File: src/rtl/e203_nts_pkg.sv
// Shared types and helpers for the nested-trap context stack.
// The FSM encoding, the CSR word slots and the beat-count arithmetic all live here.
package e203_nts_pkg;

  typedef enum logic [2:0] {
    IDLE,
    WR,
    RD,
    RDLAST,
    DONE
  } nts_state_e;

  // Word offsets of each CSR inside the CSR field, counted from its least significant word.
  localparam int MSTATUS_OFS = 0;
  localparam int MTVAL_OFS   = 1;
  localparam int MEPC_OFS    = 2;
  localparam int MCAUSE_OFS  = 3;

  function automatic int nts_ceil_div(input int num, input int den);
    return (num + den - 1) / den;
  endfunction

endpackage

File: src/rtl/e203_nts_beat_seq.sv
// Beat sequencer for the context stack: it steps through the beats of one frame and
// forms the RAM beat address from the stack level.
module e203_nts_beat_seq
  import e203_nts_pkg::*;
#(
  parameter int BEATS     = 5,
  parameter int LVL_W     = 4,
  parameter int ADDR_W    = 18,
  parameter int BASE_ADDR = 0,
  localparam int BEAT_CW  = (BEATS > 1) ? $clog2(BEATS) : 1
) (
  input  logic               clk,
  input  logic               rst_n,
  input  logic               flush_i,
  input  logic               run_i,
  input  logic [LVL_W-1:0]   level_i,
  output logic [BEAT_CW-1:0] beat_o,
  output logic               last_o,
  output logic [ADDR_W-1:0]  addr_o
);

  localparam int AW2 = ADDR_W + LVL_W;

  logic [BEAT_CW-1:0] beat_q, beat_d;
  logic [AW2-1:0]     addr_full;

  always_ff @(posedge clk or negedge rst_n) begin
    if (!rst_n) beat_q <= '0;
    else        beat_q <= beat_d;
  end

  // The counter falls back to zero after the final beat so the next frame starts cleanly.
  always_comb begin
    beat_d = '0;
    if (run_i && !flush_i && !last_o) beat_d = beat_q + 1'b1;
  end

  assign last_o    = (beat_q == BEAT_CW'(BEATS - 1));
  assign beat_o    = beat_q;
  assign addr_full = AW2'(BASE_ADDR) + AW2'(level_i) * AW2'(BEATS) + AW2'(beat_q);
  assign addr_o    = addr_full[ADDR_W-1:0];

  a_no_addr_wrap : assert property (@(posedge clk) disable iff (!rst_n)
    run_i |-> ((addr_full >> ADDR_W) == '0));

endmodule

File: src/rtl/e203_nts_ctx_stack.sv
// Nested-trap context stack: pushes and pops whole trap frames to a single-port RAM
// beat by beat, with tail-chain bypass, overflow/underflow reporting and flush.
module e203_nts_ctx_stack
  import e203_nts_pkg::*;
#(
  parameter int DEPTH      = 12,
  parameter int NREG       = 16,
  parameter int CSR_N      = 4,
  parameter int XLEN       = 32,
  parameter int BEAT_W     = 128,
  parameter int ADDR_W     = 18,
  parameter int BASE_ADDR  = 0,
  localparam int FRAME_W   = (NREG + CSR_N) * XLEN,
  localparam int BEATS     = nts_ceil_div(FRAME_W, BEAT_W),
  localparam int LVL_W     = $clog2(DEPTH + 1)
) (
  input  logic                  clk,
  input  logic                  rst_n,
  input  logic                  flush,
  input  logic                  save_req,
  input  logic [FRAME_W-1:0]    save_frame,
  input  logic                  restore_req,
  output logic                  save_done,
  output logic                  restore_valid,
  output logic [FRAME_W-1:0]    restore_frame,
  output logic                  tc_done,
  output logic                  busy,
  output logic [LVL_W-1:0]      level,
  output logic                  full,
  output logic                  nearly_full,
  output logic                  empty,
  output logic                  overflow_err,
  output logic                  underflow_err,
  output logic                  ram_cs,
  output logic                  ram_we,
  output logic [ADDR_W-1:0]     ram_addr,
  output logic [BEAT_W/8-1:0]   ram_wem,
  output logic [BEAT_W-1:0]     ram_din,
  input  logic [BEAT_W-1:0]     ram_dout
);

  localparam int BUF_W   = BEATS * BEAT_W;
  localparam int BEAT_CW = (BEATS > 1) ? $clog2(BEATS) : 1;

  nts_state_e         state_q, state_d;
  logic [LVL_W-1:0]   level_q, level_d;
  logic               is_save_q, is_save_d;
  logic [BUF_W-1:0]   buf_q, buf_d;
  logic [FRAME_W-1:0] rframe_q, rframe_d;
  logic               tc_q, tc_d, ovf_q, ovf_d, udf_q, udf_d;
  logic [BEAT_CW-1:0] beat;
  logic               last_beat;
  logic               seq_run;

  assign seq_run = (state_q == WR) || (state_q == RD);

  e203_nts_beat_seq #(
    .BEATS    (BEATS),
    .LVL_W    (LVL_W),
    .ADDR_W   (ADDR_W),
    .BASE_ADDR(BASE_ADDR)
  ) u_beat_seq (
    .clk    (clk),
    .rst_n  (rst_n),
    .flush_i(flush),
    .run_i  (seq_run),
    .level_i(level_q),
    .beat_o (beat),
    .last_o (last_beat),
    .addr_o (ram_addr)
  );

  always_ff @(posedge clk or negedge rst_n) begin
    if (!rst_n) begin
      state_q   <= IDLE;
      level_q   <= '0;
      is_save_q <= 1'b0;
      buf_q     <= '0;
      rframe_q  <= '0;
      tc_q      <= 1'b0;
      ovf_q     <= 1'b0;
      udf_q     <= 1'b0;
    end else begin
      state_q   <= state_d;
      level_q   <= level_d;
      is_save_q <= is_save_d;
      buf_q     <= buf_d;
      rframe_q  <= rframe_d;
      tc_q      <= tc_d;
      ovf_q     <= ovf_d;
      udf_q     <= udf_d;
    end
  end

  // One buffer serves both directions: it holds the outgoing frame during WR and
  // collects returning beats during RD, each beat arriving one cycle after its read.
  always_comb begin
    state_d   = state_q;
    level_d   = level_q;
    is_save_d = is_save_q;
    buf_d     = buf_q;
    rframe_d  = rframe_q;
    tc_d      = 1'b0;
    ovf_d     = 1'b0;
    udf_d     = 1'b0;
    if (flush) begin
      state_d = IDLE;
      level_d = '0;
    end else begin
      case (state_q)
        IDLE: begin
          if (save_req && restore_req && (level_q != '0)) begin
            tc_d = 1'b1;
          end else if (save_req) begin
            if (level_q == LVL_W'(DEPTH)) begin
              ovf_d = 1'b1;
            end else begin
              state_d   = WR;
              is_save_d = 1'b1;
              buf_d     = BUF_W'(save_frame);
              udf_d     = restore_req;
            end
          end else if (restore_req) begin
            if (level_q == '0) begin
              udf_d = 1'b1;
            end else begin
              state_d   = RD;
              is_save_d = 1'b0;
              level_d   = level_q - 1'b1;
            end
          end
        end
        WR: begin
          if (last_beat) begin
            state_d = DONE;
            level_d = level_q + 1'b1;
          end
        end
        RD: begin
          if (beat != '0) buf_d[(int'(beat) - 1) * BEAT_W +: BEAT_W] = ram_dout;
          if (last_beat) state_d = RDLAST;
        end
        RDLAST: begin
          buf_d[(BEATS - 1) * BEAT_W +: BEAT_W] = ram_dout;
          rframe_d = buf_d[FRAME_W-1:0];
          state_d  = DONE;
        end
        DONE:    state_d = IDLE;
        default: state_d = IDLE;
      endcase
    end
  end

  assign ram_cs        = seq_run;
  assign ram_we        = (state_q == WR);
  assign ram_wem       = (state_q == WR) ? '1 : '0;
  assign ram_din       = (state_q == WR) ? buf_q[int'(beat) * BEAT_W +: BEAT_W] : '0;
  assign save_done     = (state_q == DONE) && is_save_q;
  assign restore_valid = (state_q == DONE) && !is_save_q;
  assign restore_frame = rframe_q;
  assign tc_done       = tc_q;
  assign overflow_err  = ovf_q;
  assign underflow_err = udf_q;
  assign busy          = (state_q != IDLE);
  assign level         = level_q;
  assign full          = (level_q == LVL_W'(DEPTH));
  assign nearly_full   = (level_q == LVL_W'(DEPTH - 1));
  assign empty         = (level_q == '0);

endmodule

File: config.mk
export PLATFORM = asap7
export DESIGN_NAME = e203_nts_ctx_stack
export DESIGN_NICKNAME = d
export VERILOG_FILES = /design/src/rtl/e203_nts_pkg.sv /design/src/rtl/e203_nts_beat_seq.sv /design/src/rtl/e203_nts_ctx_stack.sv
export SDC_FILE = /design/constraint.sdc
export NUM_CORES = 2
export LEC_CHECK = 0
export BUFFER_PORTS_ARGS = -buffer_cell BUFx2_ASAP7_75t_R
export CORE_AREA = 1 1 53.3 53.5
export CORNER = WC
export DETAILED_ROUTE_END_ITERATION = 6
export DIE_AREA = 0 0 54.3 54.5
export GPL_TIMING_DRIVEN = 0
export SLEW_MARGIN = 25
export SYNTH_ARGS = -nofsm -noshare
export SYNTH_HDL_FRONTEND = slang
export SYNTH_SLANG_ARGS = --single-unit
File: constraint.sdc
# times in ps, capacitances in fF
create_clock -name clk -period 528 [get_ports clk]
set_input_delay 79.2 -clock clk [delete_from_list [all_inputs] [get_ports clk]]
set_output_delay 79.2 -clock clk [all_outputs]
set_load 0.5 [all_outputs]
==> impl_metrics.tcl <==
set metrics [dict create \
    leakage_nw 14800 \
    rows 194 \
    fp.dieH_um 54.50 \
    maxCapViolCount 0 \
    seqCellArea_um2 490.5 \
    avgSynthCellArea_um2 0.1430 \
    max_freq_mhz 1468 \
    clk_pin_slew_ps 21 \
    path_max_fanout 11 \
    routed_wirelength_um 49430 \
    num_antenna_cells 0 \
    cts.sinks 1294 \
    p_per_area_nw_per_um2 9638 \
    areaGrowthSynthToFinish_pct 34.16 \
    tritoncts "built" \
    top_usage_layer "M3" \
    rsz0062_at_grt "true" \
    vias 97659 \
    initial_utilization 0.3770 \
    end_kind "output pin" \
    critPathArrivalTime_ps 602 \
    p_total_mw 13.35 \
    drive_gt1_frac 0.4662 \
    clk_latency_ps 142 \
    drt_iter0_drc 2325 \
    gp_congestion 0.6548 \
    period_share 1.290 \
    worstPathRequired_ps 449 \
    critPathLaunchType "register" \
    yosys_warnings 1 \
    coreArea_um2 2738 \
    drt_drc_violations_left 0 \
    hold_slack_ps 17.74 \
    dpl-instance-area_um2 1236 \
    synthCells 7221 \
    die_area_um2 2959 \
    io_buffers 1577 \
    yosysUniqueCellTypes 40 \
    nets 12220 \
    cts_htree_levels 3 \
    grt_pass1_vias 81654 \
    post-route-min-period_ps 681.2 \
    grt.total_usage 0.1918 \
    grt_pass1_wl_um 64510 \
    grt_remaining_overflow 0 \
    wl_m4_um 8254 \
    dp_hpwl_um 38280 \
    clock_skew_ps 16.46 \
    cts_buffers 81 \
    violations "negative setup slack" \
    slew_viol_final 0 \
    relSlewSlack 0.3149 \
    ys_ff_latch 1294 \
    final_hold_viol_count 0 \
    wl_per_cell_um 4.088 \
    wl_m3_um 23810 \
    setup_violations 1411 \
    use_m3 0.3957 \
    die_x_um 54.30 \
    synth_seq_area_share 0.4752 \
    use_m4 0.09536 \
    netlist_area_um2 1032 \
    wl_m2_um 14740 \
    fin_cells 12090 \
    dp_cells 10732 \
    run_status "complete, but fails checks" \
    vias_per_cell 8.078 \
    fin_ws_ps -153.2 \
    cts_buffer_depth 3 \
    n_fill_cell 14211 \
    ios 1590 \
    path_class "reg2out" \
    grt_util_m2 0.3932 \
    hold_class "in2reg" \
    multi_input_area_um2 440.6 \
    ir_drop_v 0.004049 \
    clockRootBuffer "BUFx16f" \
    fin_area_um2 1385 \
    worst_pin_slew_ps 219.2 \
    drt.antenna.violating_nets 0 \
    grt_start_max_net_pins 55 \
    pre_cts_ws_ps -217.5 \
    first_pass_iters 6 \
]
metrics by stage:
stage	util	setup TNS, ps
final	0.5058	-101236
after global routing	0.5058	-122644
after CTS	0.5036	-106577
after detailed placement	0.4514	-141878
after global placement	0.4461	-5179150
after floorplan	-	0
critical path: stages (launching register included):
cell and delay [ps]:
DFFASRHQNx1 92, BUFx6f 42, BUFx12f 37, BUFx6f 49, BUFx3 48, OA211x2 57, OA21x2 42, OA21x2 45
BUFx2 33
what timing repair did:
action                                 in CTS  in global routing
gates resized for setup                   360                120
setup endpoints to repair                1407               1407
gates cloned                               11                  2
hold buffers                             1164                  0
pin swaps                                  14                 34
endpoints found under the hold margin     813                  0
setup buffers                              22                  7
sequential cells by signal, indices dropped and copies added, names as in the netlist, 3 cells and up:
register           flops
buf_q                640
level                  4
u_beat_seq.beat_o      3
state_q                3
restore_frame        640
final timing paths:
check / from / to / slack, ps / cells past startpoint
min in group asynchronous: rst_n / restore_frame[239] / 29 / 4
max reg2reg: u_beat_seq.beat_o[0] / buf_q[270] / -131 / 9
min: save_frame[383] / buf_q[383] / 18 / 3
min reg2reg: buf_q[565] / buf_q[565] / 86 / 1
max: u_beat_seq.beat_o[1] / ram_din[108] / -153 / 8
max in group asynchronous: rst_n / buf_q[148] / -10 / 10
routing by layer:
metal | vias up | share of wire
M1 | 31210 | -
M2 | 54881 | 0.30
M3 | 9963 | 0.48
M4 | 1552 | 0.17
M5 | 43 | 0.050
M6 | 10 | 0.0012
M7 | - | 0.0015
placed cells by master (no fill, tap or decap), drive strengths merged:
master and count:
BUF 3615, AO221 1, AO32 4, OA22 128, OA21 1153, AND5 1, CKINVDC 6, XNOR2 6
XOR2 5, OR3 6, AND3 131, AO22 250, NOR3 1, AO33 1, TIELO 11, NAND2 912
FA 3, AOI21 136, DFFASRHQN 1294, AO21 515, OAI21 3, MAJ 1, AND2 147, OA211 257
OR2 5, AOI22 253, OAI22 128, AO31 1, OR4 12, INV 1070, AND4 16, AOI211 1
NOR2 138, OA221 1, TIEHI 1294
final cells by class:
class / instances / share of cell area
sequential: 1294 / 0.3542
multi-input combinational: 4216 / 0.3181
timing repair buffer: 2839 / 0.1607
buffer: 661 / 0.04815
tie: 1305 / 0.04121
inverter: 1046 / 0.03317
clock buffer: 115 / 0.02899
tap: 584 / 0.01230
clock inverter: 30 / 0.003179
Yosys cell counts:
cell type | count | area share
AND2x2 | 147 | 0.012
AND3x1 | 130 | 0.011
AND3x4 | 1 | 0.00020
AND4x1 | 16 | 0.0016
AND5x1 | 1 | 0.00011
AO21x1 | 515 | 0.044
AO221x1 | 1 | 0.00014
AO22x1 | 250 | 0.032
AO31x2 | 1 | 0.00023
AO32x1 | 4 | 0.00045
AO33x2 | 1 | 0.00014
AOI211x1 | 1 | 0.00017
AOI21x1 | 136 | 0.015
AOI22x1 | 253 | 0.036
BUFx12f | 25 | 0.0064
BUFx2 | 517 | 0.037
BUFx3 | 102 | 0.0086
BUFx4f | 9 | 0.0010
BUFx6f | 10 | 0.0014
DFFASRHQNx1 | 1294 | 0.48
FAx1 | 3 | 0.00059
INVx1 | 1042 | 0.044
INVx2 | 4 | 0.00023
MAJx2 | 1 | 0.00013
NAND2x1 | 912 | 0.077
NOR2x1 | 138 | 0.012
NOR3x1 | 1 | 0.00016
OA211x2 | 257 | 0.029
OA21x2 | 1153 | 0.11
OA221x2 | 1 | 0.00023
OA22x2 | 128 | 0.018
OAI21x1 | 3 | 0.00034
OAI22x1 | 128 | 0.018
OR2x2 | 5 | 0.00042
OR3x1 | 6 | 0.00051
OR4x1 | 12 | 0.0012
TIEHIx1 | 1 | 0.000042
TIELOx1 | 1 | 0.000042
XNOR2x2 | 6 | 0.00093
XOR2x2 | 5 | 0.00078
cells by family (layout without fill, tap and decap cells):
kind of cell | Yosys count | in the layout | synth area share
flops | 1294 | 1294 | 0.4752
simple gates | 1369 | 1369 | 0.1166
compound gates | 2832 | 2832 | 0.3074
buf+inv | 1709 | 4691 | 0.09831
xor+xnor | 11 | 11 | 0.001709
fa+ha+maj | 4 | 4 | 0.0007203
other cells | 2 | 1305 | 0.00008474
where the power goes:
group	internal, mW	total (mW)	leakage [nW]	switching, mW
registers	3.89	4.68	3140	0.779
logic	3.28	6.40	10700	3.11
clock network	1.36	2.27	946	0.911
total	8.53	13.3	14800	4.80
Note: power is estimated with default switching activity, not from simulation.
